$ cat src/rtl/blink_rtc_timer.sv
// blink_rtc_timer: tick/sec/min RTC with masked status interrupt; RTC_SNAPSHOT_EN makes multi-byte TIM reads coherent
module blink_rtc_timer #(
  parameter int TICK_DIV = 49152,
  parameter int TICKS_PER_SEC = 200,
  parameter int SECS_PER_MIN = 60,
  parameter int MIN_W = 21,
  parameter logic [7:0] PORT_TACK = 8'hB4,
  parameter logic [7:0] PORT_TSTA = 8'hB5,
  parameter logic [7:0] PORT_TIM = 8'hD0
) (
  input  logic       mck,
  input  logic       rin_n,
  input  logic       flp,
  input  logic       restim,
  input  logic       reg_wr,
  input  logic       reg_rd,
  input  logic [7:0] port,
  input  logic [7:0] wdata,
  output logic [7:0] rdata,
  output logic       rdata_vld,
  output logic [2:0] tsta,
  output logic       rtcs,
  output logic       t_1s,
  output logic       t_5ms
);
  localparam int PW = TICK_DIV > 1 ? $clog2(TICK_DIV) : 1;
  logic [PW-1:0] pre;
  logic [7:0] tim0, off, rd_val;
  logic [5:0] tim1, tim1_rd;
  logic [MIN_W-1:0] timm, timm_rd;
  logic [23:0] timm_x;
  logic [2:0] tmk;
  logic tick, sec, min, wr_tack, wr_tsta, rd_hit, unused;
  assign tick = pre == PW'(TICK_DIV - 1);
  assign sec = tick && tim0 == 8'(TICKS_PER_SEC - 1);
  assign min = sec && tim1 == 6'(SECS_PER_MIN - 1);
  assign wr_tack = reg_wr && port == PORT_TACK;
  assign wr_tsta = reg_wr && port == PORT_TSTA;
  assign rtcs = |(tsta & tmk);
  assign t_1s = tim0[7];
  assign t_5ms = tim0[1];
  assign unused = ^wdata[7:3];
  always_ff @(posedge mck)
    if ((!rin_n && flp) || (rin_n && restim)) begin
      pre <= '0;
      tim0 <= '0;
      tim1 <= '0;
      timm <= '0;
    end else begin
      pre <= tick ? '0 : pre + 1'b1;
      if (tick) tim0 <= sec ? '0 : tim0 + 8'd1;
      if (sec) tim1 <= min ? '0 : tim1 + 6'd1;
      if (min) timm <= timm + 1'b1;
    end
  always_ff @(posedge mck)
    if (!rin_n) begin
      tsta <= '0;
      tmk <= '0;
      rdata <= '0;
      rdata_vld <= 1'b0;
    end else begin
      tsta <= (tsta & ~(wr_tack ? wdata[2:0] : 3'b0)) | (restim ? 3'b0 : {min, sec, tick});
      if (wr_tsta) tmk <= wdata[2:0];
      if (reg_rd && rd_hit) rdata <= rd_val;
      rdata_vld <= reg_rd && rd_hit;
    end
`ifdef RTC_SNAPSHOT_EN
  logic [5:0] snap_tim1;
  logic [MIN_W-1:0] snap_timm;
  always_ff @(posedge mck)
    if (!rin_n) begin
      snap_tim1 <= '0;
      snap_timm <= '0;
    end else if (reg_rd && port == PORT_TIM) begin
      snap_tim1 <= tim1;
      snap_timm <= timm;
    end
  assign tim1_rd = snap_tim1;
  assign timm_rd = snap_timm;
`else
  assign tim1_rd = tim1;
  assign timm_rd = timm;
`endif
  assign timm_x = 24'(timm_rd);
  always_comb begin
    off = port - PORT_TIM;
    rd_hit = port == PORT_TSTA || off < 8'd5;
    rd_val = port == PORT_TSTA ? {5'b0, tsta} :
             off == 8'd0 ? tim0 :
             off == 8'd1 ? {2'b0, tim1_rd} :
             off == 8'd2 ? timm_x[7:0] :
             off == 8'd3 ? timm_x[15:8] : timm_x[23:16];
  end
endmodule

$ cat config.mk
export PLATFORM = ihp-sg13g2
export DESIGN_NAME = blink_rtc_timer
export DESIGN_NICKNAME = d
export VERILOG_FILES = /design/src/rtl/blink_rtc_timer.sv
export SDC_FILE = /design/constraint.sdc
export NUM_CORES = 1
export LEC_CHECK = 0
export BUFFER_PORTS_ARGS = -buffer_cell sg13g2_buf_2
export CAP_MARGIN = 20
export CORE_MARGIN = 30
export CORE_UTILIZATION = 32
export CTS_CLUSTER_SIZE = 5
export DETAILED_ROUTE_END_ITERATION = 7
export SLEW_MARGIN = 20
export SYNTH_ARGS = -nofsm -noshare
export SYNTH_HDL_FRONTEND = slang
export SYNTH_SLANG_ARGS = --single-unit
$ cat constraint.sdc
create_clock -name mck -period 1.25 [get_ports mck]
set_input_delay 0.0625 -clock mck [delete_from_list [all_inputs] [get_ports mck]]
set_output_delay 0.0625 -clock mck [all_outputs]
set_load 0.03 [all_outputs]
==> results of run 1 <==
[kinds of logic (layout without fill, tap and decap cells)]
group | count (synthesis) | in the layout | share of synthesized area
xor gates and xnor gates | 24 | 24 | 0.0517
buffers and inverters | 46 | 185 | 0.0474
and+or+nand+nor | 193 | 193 | 0.274
other | 1 | 66 | 0.00108
DFF | 66 | 66 | 0.480
muxes | 9 | 9 | 0.0361
AOI/OAI and AO/OA | 76 | 76 | 0.110
[per-stage QoR]
step	instance area (sq um)	std cells	worst slack, ps
global placement	8000	573	-128
detailed placement	8000	573	-196
CTS	9020	612	-110
global route	9260	619	-187
floorplan	7250	480	-45.6
finish	9260	619	-114
[state kept, by name (all words and copies together) (netlist names)]
signal and count:
timm 21, tmk 3, rdata_vld 1, tim0 8, pre 16, tsta 3, rdata 8, tim1 6
[power by group through the flow]
stage | sequential, uW | clock, uW | combinational [uW]
final | 2890 | 2770 | 181
after global routing | 2890 | 2920 | 201
after CTS | 2890 | 2820 | 168
after detailed placement | 2910 | 0 | 162
after global placement | 2910 | 0 | 159
after floorplan | 2920 | 0 | 99.3
[cell type report]
cell class,instances,share of cell area
multi-input combinational,302,0.356
sequential,66,0.350
timing repair buffer,136,0.143
clock buffer,18,0.0817
tie,66,0.0517
inverter,17,0.00999
clock inverter,14,0.00823
[per-layer routing]
metal / track usage / share of wire / up-vias
Metal1: - / - / 1864
Metal3: 0.0666 / 0.41 / 65
Metal2: 0.120 / 0.57 / 1550
Metal4: 0 / 0.019 / 0
Metal5: 0 / 0 / -
[worst max-delay path: stages (launching register included)]
cell and delay (ps):
sg13g2_dfrbpq_1 180, sg13g2_nand4_1 170, sg13g2_nor4_2 210, sg13g2_nand4_1 180, sg13g2_buf_4 160, sg13g2_buf_8 100
sg13g2_or4_1 170, sg13g2_a21oi_2 60
[final timing paths]
path / startpoint / to / slack, ps / depth (start not counted)
worst max register to register: pre[11]$_SDFF_PP0_ / timm[9]$_SDFFE_PP0P_ / -110 / 7
worst min register to register: rdata[6]$_SDFFE_PN0P_ / rdata[6]$_SDFFE_PN0P_ / 290 / 2
worst min-delay path: wdata[2] / tmk[2]$_SDFFE_PN0P_ / 40 / 3
worst max-delay path: pre[11]$_SDFF_PP0_ / timm[9]$_SDFFE_PP0P_ / -110 / 7
[layout by cell type, fill, tap and decap left out, drive strengths merged, types with 11 or more instances in the layout]
cell / Yosys / final
nand2: 28 / 28
tiehi: 1 / 66
nand4: 24 / 24
o21ai: 32 / 32
inv: 17 / 31
buf: 29 / 152
or3: 18 / 18
and2: 11 / 11
a21oi: 30 / 30
xor2: 15 / 15
nor2: 41 / 41
dfrbpq: 66 / 66
nand3: 23 / 23
[timing repair]
| item | 4_1_cts | 5_1_grt |
|---|---|---|
| endpoints found under the hold margin | 6 | 0 |
| pin swaps | 16 | 28 |
| setup buffers | 5 | 8 |
| resized for setup | 19 | 31 |
| hold buffers | 2 | 0 |
| setup endpoints to repair | 46 | 49 |
==> impl_summary.log, run 1 <==
[metrics] Setup crit start kind: flop
[metrics] setup tns final: -1710 ps
[metrics] arrival time reported for the critical path endpoint: ~1500 ps
[metrics] number of max-slew violations in the final report: 0
[metrics] DR WL Metal4: 264 um
[metrics] area share of the leading cell type in the synthesized netlist: 0.480
[metrics] H-tree depth: 4
[metrics] ratio of total power to cell area: 630 mW/mm^2
[metrics] Syn Inst Count: about 420
[metrics] WL Metal3: 5600 um
[metrics] Internal Pwr Total: slightly below 5000 uW
[metrics] pin count of the biggest net entering global routing: 17
[metrics] Yosys top cell by area: sg13g2_dfrbpq_1
[metrics] number of global-route vias before repair: 3490
[metrics] Power, Total: just under 6000 uW
[metrics] area of the multi-input gates: 0.00329 sq mm
[metrics] Unique masters post-synth: 31
[metrics] clock latency of the later-clocked register in the worst-skew pair: 290 ps
[metrics] endpoints failing hold: 0
[metrics] worst slew margin relative to its limit: 0.884
[metrics] root buffer cell: sg13g2_buf_8
[metrics] wire length of the first global-routing pass: approximately 22000 um
[metrics] share of layout cells above drive strength 1: 0.170
[metrics] relative contribution of combinational cells to total power: 0.031
[metrics] starting density of the core: 0.325
[metrics] share of the cycle needed by the critical path after routing: 1.09
[metrics] total I/O pin count: 37
[metrics] routability-driven placement congestion ratio: 0.517
[metrics] share of synthesized area occupied by flip-flops and latches: 0.480
[metrics] max-cap violations: 0
[metrics] Synth Warn #: 1
[metrics] first-pass detailed-route iteration total: 4
[metrics] post-layout minimum cycle time: 1360 ps
[metrics] most frequent cells after synthesis: sg13g2_dfrbpq_1 (66), sg13g2_nor2_1 (41), sg13g2_o21ai_1 (32)
[metrics] worst vdd ir: 21.3 mV
[metrics] largest fanout of any net on the critical path: 8
[metrics] type of the worst min-delay path: in -> reg
[metrics] setup repair after global routing missed its margin: true
[metrics] remaining routing DRC violations: 0
[metrics] Total Routed Length: 13800 um
[metrics] Critical Path End Type: flop
[metrics] clk slew on worst S/H paths: ~30 ps
[metrics] library cell with the highest instance count after synthesis: sg13g2_dfrbpq_1
[metrics] Area contributors post-synth: sg13g2_dfrbpq_1 (48%), sg13g2_nor2_1 (4.4%), sg13g2_o21ai_1 (4.3%), sg13g2_a21oi_1 (4.0%), sg13g2_nand4_1 (3.9%)
[metrics] Net Sw Power: 928 uW
[metrics] required time of the worst setup path: 1420 ps
[metrics] cell area after synthesis: 0.00674 sq mm
[metrics] worst hold slack across all endpoints: 40.0 ps
[metrics] TritonCTS clock tree: done
[metrics] Max Clock Freq: about 730 MHz
[metrics] fin worst setup slack: -114 ps
[metrics] FILL cells: 1258
[metrics] total die area: ~0.042 sq mm
[metrics] switching portion of total power: 0.159
[metrics] area growth from synthesis to final layout: 37.4%
[metrics] final layout net count: 628
[metrics] Num CTS Buffers: 17
[metrics] All-Layer GR Usage: 0.0451
[metrics] standard cell core area: 0.0208 sq mm
[metrics] register bit total from synthesis: 66
[metrics] critical path type: reg -> reg
[metrics] HPWL after detailed placement: ~10000 um
[metrics] sequential share of power: 0.495
[metrics] Rows: 38
[metrics] Max Buffers Root-to-Sink: 2
[metrics] proportion of power drawn by the clock network: 0.474
[metrics] inserted tap cell count: 0
[metrics] final core area utilization: 0.446
[metrics] violations in the final reports: fanout limit, setup timing
[metrics] number of setup violations in the final report: 32
[metrics] number of vias in the routed layout: roughly 3500
[metrics] Setup Skew: between 6 and 7 ps
[metrics] IO buf count: 31
[metrics] WL/cell: 22.3 um
[metrics] FF/Latch Area: 0.00324 sq mm
[metrics] Metal2 wire length: about 7900 um
[metrics] worst slew pin tran: between 200 and 300 ps
[metrics] result of the run: complete, but fails checks
[metrics] total gr overflow: 0
[metrics] Via-to-Cell Ratio: 5.62
[metrics] count of routing violations after the opening detailed-route iteration: 176
[metrics] primary flip-flop cell chosen by synthesis mapping: sg13g2_dfrbpq_1
[metrics] diode count: 0
[metrics] count of antenna-violating nets left after detailed routing: 0
[metrics] initial antenna violation count: 0
[metrics] max-fanout violation count: 1
[metrics] post-synthesis area per instance: 16.2 sq um
[metrics] Die Y-Extent: 205 um
[metrics] leakage power figure: roughly 0.77 uW
[metrics] CTS Sinks: 66
[metrics] width of the chip: just over 200 um
(Power assumes the default switching activity.)
==> inputs of run 2 (changes only) <==
Settings changed: ABC_AREA set to 1, BUFFER_PORTS_ARGS -buffer_cell sg13g2_buf_2 to not set, DONT_BUFFER_PORTS set to 1.
==> run 2 against run 1 <==
The run still ends with fanout limit, setup timing unresolved. Final cell count rose by 11%. Power fell by 1.3%. Combinational power fell by 24%. Non-clock buffer count fell by 6. First-iteration DRC count fell by 12%. Maximum frequency fell by 20%. Clock power barely moved. Die area fell by 0.65%. Largest power group unchanged. Highest routed layer unchanged.
==> impl_summary.log, run 2 <==
[metrics] library cell with the highest instance count after synthesis: sg13g2_dfrbpq_1 (unchanged)
[metrics] Num CTS Buffers: 17 (unchanged)
[metrics] total I/O pin count: 37 (unchanged)
[metrics] Via-to-Cell Ratio: 5.45 (was 5.62)
[metrics] logic depth of the worst register-to-register path: 13 (was 7)
[metrics] IO buf count: 0 (was 31)
[metrics] biggest regs: timm (21), pre (16) (unchanged)
[metrics] Finished Layout Cells: 684 (was 619)
[metrics] total gr overflow: 0 (unchanged)
[metrics] Critical Path End Type: flop (unchanged)
[metrics] routability-driven placement congestion ratio: 0.496 (was 0.517)
[metrics] Finished Cell Area: 0.00942 sq mm (was 0.00926 sq mm)
[metrics] Max Buffers Root-to-Sink: 2 (unchanged)
[metrics] critical path type: reg -> reg (unchanged)
[metrics] final layout net count: 694 (was 628)
[metrics] cell area after synthesis: 0.00668 sq mm (was 0.00674 sq mm)
[metrics] clk slew on worst S/H paths: 30 ps (about the same)
[metrics] top library cells by usage in the layout, fill and taps aside: sg13g2_buf_1 (100), sg13g2_inv_1 (73), sg13g2_tiehi (66) (was sg13g2_buf_1 (78), sg13g2_tiehi (66), sg13g2_dfrbpq_1 (62))
[metrics] share of synthesized area occupied by flip-flops and latches: 0.484 (was 0.480)
[metrics] setup repair after global routing missed its margin: true (unchanged)
[metrics] dominant cell type by count on the critical path: sg13g2_nor3_2 (was sg13g2_nand4_1)
[metrics] ratio of total power to cell area: 611 mW/mm^2 (was 630 mW/mm^2)
[metrics] Reg2Reg Capture Point: tim0[2]$_SDFFE_PP0P_ (was timm[9]$_SDFFE_PP0P_)
[metrics] remaining routing DRC violations: 0 (unchanged)
[metrics] clock latency of the later-clocked register in the worst-skew pair: 300 ps (was 290 ps)
[metrics] Reg with most FFs: timm (unchanged)
[metrics] max-fanout violation count: 1 (unchanged)
[metrics] number of max-slew violations in the final report: 0 (unchanged)
[metrics] most frequent cells after synthesis: sg13g2_dfrbpq_1 (66), sg13g2_nand2_1 (65), sg13g2_inv_1 (63) (was sg13g2_dfrbpq_1 (66), sg13g2_nor2_1 (41), sg13g2_o21ai_1 (32))
[metrics] worst slew margin relative to its limit: 0.884 (about the same)
[metrics] worst setup slack before clock tree synthesis: -417 ps (was -196 ps)
[metrics] register bit total from synthesis: 66 (unchanged)
[metrics] FF/Latch Area: 0.00324 sq mm (about the same)
[metrics] type of the worst min-delay path: in -> reg (unchanged)
[metrics] worst slew pin tran: 290 ps (was 292 ps)
[metrics] cell chain of the critical path: buf_1, nand3_1, nor3_2, nand4_1, nor3_2, nand4_1, nor2b_2, buf_1, nand3_1, buf_4, nor3_2, nor2_1, nor3_1 (was nand4_1, nor4_2, nand4_1, buf_4, buf_8, or4_1, a21oi_2)
[metrics] max-cap violations: 0 (unchanged)
[metrics] Rows: 38 (unchanged)
[metrics] worst vdd ir: 17.4 mV (was 21.3 mV)
[metrics] area share of the leading cell type in the synthesized netlist: 0.484 (was 0.480)
[metrics] inserted tap cell count: 0 (unchanged)
[metrics] Setup crit start kind: flop (unchanged)
[metrics] dominant delay contributor by cell family on the critical path: simple AND/OR/NAND/NOR gates (unchanged)
[metrics] All-Layer GR Usage: 0.0467 (was 0.0451)
[metrics] number of setup violations in the final report: 54 (was 32)
[metrics] Max Clock Freq: 589 MHz (was 733 MHz)
[metrics] wire length of the first global-routing pass: 22700 um (was 22100 um)
[metrics] most common library cell in the layout ignoring fill and taps: sg13g2_buf_1 (unchanged)
[metrics] standard cell core area: 0.0207 sq mm (was 0.0208 sq mm)
[metrics] Synth Warn #: 1 (unchanged)
[metrics] Yosys top cell by area: sg13g2_dfrbpq_1 (unchanged)
[metrics] HP Start: reg_wr (was wdata[2])
[metrics] initial antenna violation count: 0 (unchanged)
[metrics] root buffer cell: sg13g2_buf_8 (unchanged)
[metrics] area of the multi-input gates: 0.00330 sq mm (was 0.00329 sq mm)
[metrics] first-pass detailed-route iteration total: 4 (unchanged)
[metrics] pin count of the biggest net entering global routing: 17 (unchanged)
[metrics] post-synthesis area per instance: 14.1 sq um (was 16.2 sq um)
[metrics] count of antenna-violating nets left after detailed routing: 0 (unchanged)
[metrics] primary flip-flop cell chosen by synthesis mapping: sg13g2_dfrbpq_1 (unchanged)
[metrics] largest fanout of any net on the critical path: 6 (was 8)
[metrics] placed cell count: 617 (was 573)
[metrics] leakage power figure: 0.750 uW (was 0.769 uW)
[metrics] H-tree depth: 4 (unchanged)
[metrics] Die Y-Extent: 204 um (was 205 um)
[metrics] Worst Hold Path Cells: 3 (unchanged)
[metrics] diode count: 0 (unchanged)
[metrics] Setup Skew: 14.2 ps (was 6.03 ps)
[metrics] Unique masters post-synth: 26 (was 31)
[metrics] Area contributors post-synth: sg13g2_dfrbpq_1 (48%), sg13g2_nand2_1 (7.1%), sg13g2_a21oi_1 (6.4%), sg13g2_nor2_1 (6.3%), sg13g2_nand3_1 (5.4%) (was sg13g2_dfrbpq_1 (48%), sg13g2_nor2_1 (4.4%), sg13g2_o21ai_1 (4.3%), sg13g2_a21oi_1 (4.0%), sg13g2_nand4_1 (3.9%))
[metrics] beginning of the worst register-to-register path: pre[1]$_SDFF_PP0_ (was pre[11]$_SDFF_PP0_)
[metrics] critical-path cell with the highest stage delay: sg13g2_dfrbpq_2 (was sg13g2_nor4_2)
[metrics] Max stage delay on crit path: 200 ps (was 210 ps)
[metrics] count of routing violations after the opening detailed-route iteration: 155 (was 176)
[metrics] Syn Inst Count: 475 (was 415)
[metrics] TritonCTS clock tree: done (unchanged)
[metrics] area after detailed placement: 0.00792 sq mm (was 0.00800 sq mm)
[metrics] HPWL after detailed placement: 10700 um (was 10400 um)
[metrics] area growth from synthesis to final layout: 41.1% (was 37.4%)
[metrics] Total Routed Length: 14700 um (was 13800 um)
[metrics] post-layout minimum cycle time: 1700 ps (was 1360 ps)
[metrics] required time of the worst setup path: 1420 ps (about the same)
[metrics] starting density of the core: 0.323 (was 0.325)
[metrics] share of the cycle needed by the critical path after routing: 1.36 (was 1.09)
[metrics] slack of the worst reg-to-reg path: -450 ps (was -110 ps)
[metrics] FILL cells: 1260 (was 1258)
[metrics] total die area: 0.0418 sq mm (was 0.0421 sq mm)
[metrics] Buf+Inv Stages, Crit Path: 3 (was 2)
[metrics] CTS Sinks: 66 (unchanged)
[metrics] number of flip-flops under the largest register name: 21 (unchanged)
[metrics] fin worst setup slack: -446 ps (was -114 ps)
[metrics] hold worst-path end: tmk[0]$_SDFFE_PN0P_ (was tmk[2]$_SDFFE_PN0P_)
[metrics] result of the run: complete, but fails checks (unchanged)
[metrics] width of the chip: 204 um (was 205 um)
[metrics] WL/cell: 21.5 um (was 22.3 um)
[metrics] arrival time reported for the critical path endpoint: 1860 ps (was 1530 ps)
[metrics] number of global-route vias before repair: 3677 (was 3490)
[metrics] number of vias in the routed layout: 3731 (was 3479)
[metrics] endpoints failing hold: 0 (unchanged)
[metrics] share of layout cells above drive strength 1: 0.177 (was 0.170)
[metrics] violations in the final reports: fanout limit, setup timing (unchanged)
## run 2: area by class of cell
type | instances | area share
Multi-Input combinational cell | 328 | 0.350
Sequential cell | 66 | 0.344
Timing Repair Buffer | 130 | 0.131
Clock buffer | 17 | 0.0795
Tie cell | 66 | 0.0508
Inverter | 63 | 0.0375
Clock inverter | 14 | 0.00809
## run 2: cell families (layout without fill, tap and decap cells)
logic type / Yosys count / after routing / synth area share
flip-flops: 66 / 66 / 0.484
AND/OR/NAND/NOR: 231 / 231 / 0.291
AO/OA/AOI/OAI: 78 / 78 / 0.111
buffers and inverters: 80 / 224 / 0.0717
other: 1 / 66 / 0.00109
XOR/XNOR: 19 / 19 / 0.0413
## run 2: tightest hold or removal path: stages
cell	delay, ps
sg13g2_inv_1	30
sg13g2_nor2_1	100
sg13g2_a21oi_1	100
## run 2: repair_timing
action | in CTS | in global routing
hold buffers | 6 | 0
setup buffers | 23 | 12
pin swaps | 2 | 10
gates resized for setup | 8 | 60
setup endpoints to repair | 54 | 54
endpoints found under the hold margin | 15 | 0
## run 2: how the worst max path moves through the flow
stage,startpoint,to,slack [ps],cells past startpoint
2_1_floorplan,timm[0]$_SDFFE_PP0P_,timm[20]$_SDFFE_PP0P_,-310,14
3_3_place_gp,pre[2]$_SDFF_PP0_,timm[19]$_SDFFE_PP0P_,-320,12
3_5_place_dp,pre[1]$_SDFF_PP0_,timm[16]$_SDFFE_PP0P_,-420,12
4_1_cts,pre[1]$_SDFF_PP0_,timm[16]$_SDFFE_PP0P_,-420,12
5_1_grt,pre[1]$_SDFF_PP0_,timm[17]$_SDFFE_PP0P_,-660,13
6_report,pre[1]$_SDFF_PP0_,tim0[2]$_SDFFE_PP0P_,-450,13
## run 2: metal layers
metal	vias to the layer above	GRT usage	wire [um]
Metal1	1972	-	-
Metal2	1657	0.127	8480
Metal3	102	0.0662	5700
Metal4	0	0.000421	558
Metal5	-	0	0
## run 2: power by group
group / total (uW) / switching (uW) / internal (uW)
registers: 2880 / 7.32 / 2870
clock network: 2740 / 794 / 1950
logic: 138 / 90.4 / 47.9
## run 2: per-stage QoR
stage / hold WS (ps) / total power (uW) / utilization / setup TNS, ps
global placement: 161 / 3000 / 0.383 / -14130
floorplan: 162 / 2970 / - / -11320
detailed placement: 164 / 3000 / 0.383 / -17930
CTS: 11.8 / 5770 / 0.438 / -18210
finish: 58.4 / 5760 / 0.456 / -20230
global route: 29.7 / 5920 / 0.456 / -28490
==> inputs of run 3 (changes only) <==
--- a/config.mk
+++ b/config.mk
@@ -10,3 +10,3 @@
 export CORE_MARGIN = 30
-export CORE_UTILIZATION = 32
+export CORE_UTILIZATION = 37
 export CTS_CLUSTER_SIZE = 5
@@ -14,2 +14,3 @@
 export DONT_BUFFER_PORTS = 1
+export GPL_ROUTABILITY_DRIVEN = 0
 export SLEW_MARGIN = 20
==> constraint.sdc (replaced) <==
create_clock -name mck -period 1.25 [get_ports mck]
set_input_delay 0.125 -clock mck [delete_from_list [all_inputs] [get_ports mck]]
set_output_delay 0.125 -clock mck [all_outputs]
set_load 0.03 [all_outputs]
==> run 3 against run 2 <==
The flow still finishes with violations (fanout limit, setup timing). Clock skew decreased by 7.9 ps. Global-route usage increased by 0.45 points. Clock power decreased by 40%. Via count decreased by 2.2%. Worst setup slack improved by 5.3 ps. Worst hold slack got worse by 3.4 ps. Final cell count decreased by 1.9%. Sequential share of layout area increased by 2.2 points. Register-to-register slack about the same. Highest routed layer is now Metal5.
==> impl_summary.log, run 3 (same netlist as run 2, synthesis figures left out) <==
[metrics] number of max-slew violations in the final report: 0 (unchanged)
[metrics] TritonCTS clock tree: done (unchanged)
[metrics] Internal Pwr Total: 3910 uW (was 4870 uW)
[metrics] worst vdd ir: 5.50 mV (was 17.4 mV)
[metrics] proportion of power drawn by the clock network: 0.355 (was 0.476)
[metrics] WL Metal3: 5880 um (was 5700 um)
[metrics] biggest regs: timm (21), pre (16) (unchanged)
[metrics] Total Routed Length: 14100 um (was 14700 um)
[metrics] Die Y-Extent: 194 um (was 204 um)
[metrics] post-layout minimum cycle time: 1690 ps (was 1700 ps)
[metrics] Via-to-Cell Ratio: 5.44 (was 5.45)
[metrics] clk slew on worst S/H paths: 40 ps (was 30 ps)
[metrics] worst slew margin relative to its limit: 0.871 (was 0.884)
[metrics] number of global-route vias before repair: 3682 (was 3677)
[metrics] IO buf count: 0 (unchanged)
[metrics] starting density of the core: 0.377 (was 0.323)
[metrics] width of the chip: 194 um (was 204 um)
[metrics] remaining routing DRC violations: 0 (unchanged)
[metrics] count of routing violations after the opening detailed-route iteration: 199 (was 155)
[metrics] DR WL Metal4: 335 um (was 558 um)
[metrics] Critical Path End Type: flop (unchanged)
[metrics] largest fanout of any net on the critical path: 5 (was 6)
[metrics] pin count of the biggest net entering global routing: 17 (unchanged)
[metrics] first-pass detailed-route iteration total: 4 (unchanged)
[metrics] setup repair after global routing missed its margin: true (unchanged)
[metrics] number of setup violations in the final report: 54 (unchanged)
[metrics] FILL cells: 1030 (was 1260)
[metrics] share of layout cells above drive strength 1: 0.158 (was 0.177)
[metrics] worst hold slack across all endpoints: 55.0 ps (was 58.4 ps)
[metrics] type of the worst min-delay path: in -> reg (unchanged)
[metrics] FF/Latch Area: 0.00324 sq mm (unchanged)
[metrics] leakage power figure: 0.596 uW (was 0.750 uW)
[metrics] number of flip-flops under the largest register name: 21 (unchanged)
[metrics] HPWL after detailed placement: 10500 um (was 10700 um)
[metrics] Setup crit start kind: flop (unchanged)
[metrics] number of vias in the routed layout: 3648 (was 3731)
[metrics] relative contribution of combinational cells to total power: 0.028 (was 0.024)
[metrics] diode count: 0 (unchanged)
[metrics] standard cell core area: 0.0177 sq mm (was 0.0207 sq mm)
[metrics] CTS Sinks: 66 (unchanged)
[metrics] ratio of total power to cell area: 526 mW/mm^2 (was 611 mW/mm^2)
[metrics] sequential share of power: 0.617 (was 0.500)
[metrics] total I/O pin count: 37 (unchanged)
[metrics] Setup Skew: 6.27 ps (was 14.2 ps)
[metrics] Num CTS Buffers: 17 (unchanged)
[metrics] root buffer cell: sg13g2_buf_4 (was sg13g2_buf_8)
[metrics] max-cap violations: 0 (unchanged)
[metrics] Max Clock Freq: 591 MHz (was 589 MHz)
[metrics] total die area: 0.0378 sq mm (was 0.0418 sq mm)
[metrics] fin worst setup slack: -441 ps (was -446 ps)
[metrics] arrival time reported for the critical path endpoint: 1910 ps (was 1860 ps)
[metrics] All-Layer GR Usage: 0.0512 (was 0.0467)
[metrics] most common library cell in the layout ignoring fill and taps: sg13g2_buf_1 (unchanged)
[metrics] WL/cell: 21.0 um (was 21.5 um)
[metrics] area of the multi-input gates: 0.00321 sq mm (was 0.00330 sq mm)
[metrics] final core area utilization: 0.500 (was 0.456)
[metrics] initial antenna violation count: 0 (unchanged)
[metrics] Metal2 wire length: 7890 um (was 8480 um)
[metrics] result of the run: complete, but fails checks (unchanged)
[metrics] total gr overflow: 0 (unchanged)
[metrics] clock latency of the later-clocked register in the worst-skew pair: 330 ps (was 300 ps)
[metrics] worst slew pin tran: 324 ps (was 290 ps)
[metrics] switching portion of total power: 0.160 (was 0.155)
[metrics] final layout net count: 681 (was 694)
[metrics] endpoints failing hold: 0 (unchanged)
[metrics] Max Buffers Root-to-Sink: 2 (unchanged)
[metrics] required time of the worst setup path: 1460 ps (was 1420 ps)
[metrics] max-fanout violation count: 1 (unchanged)
[metrics] violations in the final reports: fanout limit, setup timing (unchanged)
[metrics] inserted tap cell count: 0 (unchanged)
[metrics] Rows: 35 (was 38)
[metrics] Reg with most FFs: timm (unchanged)
[metrics] area growth from synthesis to final layout: 32.7% (was 41.1%)
[metrics] top library cells by usage in the layout, fill and taps aside: sg13g2_buf_1 (89), sg13g2_inv_1 (73), sg13g2_tiehi (66) (was sg13g2_buf_1 (100), sg13g2_inv_1 (73), sg13g2_tiehi (66))
[metrics] Net Sw Power: 747 uW (was 891 uW)
[metrics] count of antenna-violating nets left after detailed routing: 0 (unchanged)
[metrics] H-tree depth: 4 (unchanged)
[metrics] wire length of the first global-routing pass: 22200 um (was 22700 um)
[metrics] critical path type: reg -> reg (unchanged)
[metrics] worst setup slack before clock tree synthesis: -438 ps (was -417 ps)
[metrics] share of the cycle needed by the critical path after routing: 1.35 (was 1.36)
==> run 3: power groups by stage <==
stage	combinational, uW	clock (uW)	sequential (uW)
after floorplan	64.6	0	2910
after global placement	99.8	0	2910
after detailed placement	102	0	2910
after CTS	122	1690	2880
after global routing	147	1770	2870
final	132	1650	2880
==> run 3: path summary, 6_finish.rpt <==
kind | start | to | slack, ps | cells past startpoint
max | pre[1]$_SDFF_PP0_ | timm[1]$_SDFFE_PP0P_ | -440 | 14
min | reg_wr | tmk[1]$_SDFFE_PN0P_ | 50 | 3
min reg2reg | tim1[3]$_SDFFE_PP0P_ | tim1[3]$_SDFFE_PP0P_ | 310 | 2
max reg2reg | pre[1]$_SDFF_PP0_ | timm[1]$_SDFFE_PP0P_ | -440 | 14
==> run 3: metrics by stage <==
step | TNS (ps) | instances | total power, uW | instance area [sq um]
after floorplan | -11320 | 540 | 2970 | 7250
after global placement | -16780 | 617 | 3010 | 7920
after detailed placement | -18850 | 617 | 3010 | 7920
after CTS | -18090 | 664 | 4680 | 8730
after global routing | -29490 | 671 | 4790 | 8860
final | -19880 | 671 | 4660 | 8860
==> run 3: layout make-up <==
cell class,instances,area share
Multi-Input combinational cell,328,0.362
Clock inverter,14,0.00860
Inverter,63,0.0395
Clock buffer,17,0.0442
Timing Repair Buffer,117,0.126
Sequential cell,66,0.366
Tie cell,66,0.0541
==> run 3: per-layer routing <==
layer	global-route usage	up-vias	part of all wire
Metal5	0	-	0.00043
Metal1	-	1945	-
Metal2	0.131	1624	0.56
Metal4	0.00108	2	0.024
Metal3	0.0784	77	0.42
==> run 3: timing repair <==
action	CTS	global route
pin swaps	10	8
endpoints found under the setup margin	54	54
gates resized for setup	31	14
setup buffers	10	5
hold endpoints to repair	15	0
hold buffers	6	0
==> run 3: worst max-delay path: stages, from the launching register on <==
cell	delay, ps
sg13g2_dfrbpq_2	190
sg13g2_nand2_2	60
sg13g2_nor3_2	90
sg13g2_nand4_1	170
sg13g2_nor3_2	120
sg13g2_nand3_1	140
sg13g2_nor3_2	110
sg13g2_buf_2	110
sg13g2_nand3_1	90
sg13g2_buf_1	110
sg13g2_nor3_2	80
sg13g2_buf_2	120
sg13g2_nand3_1	90
sg13g2_nand2_1	50
sg13g2_nor2_1	40
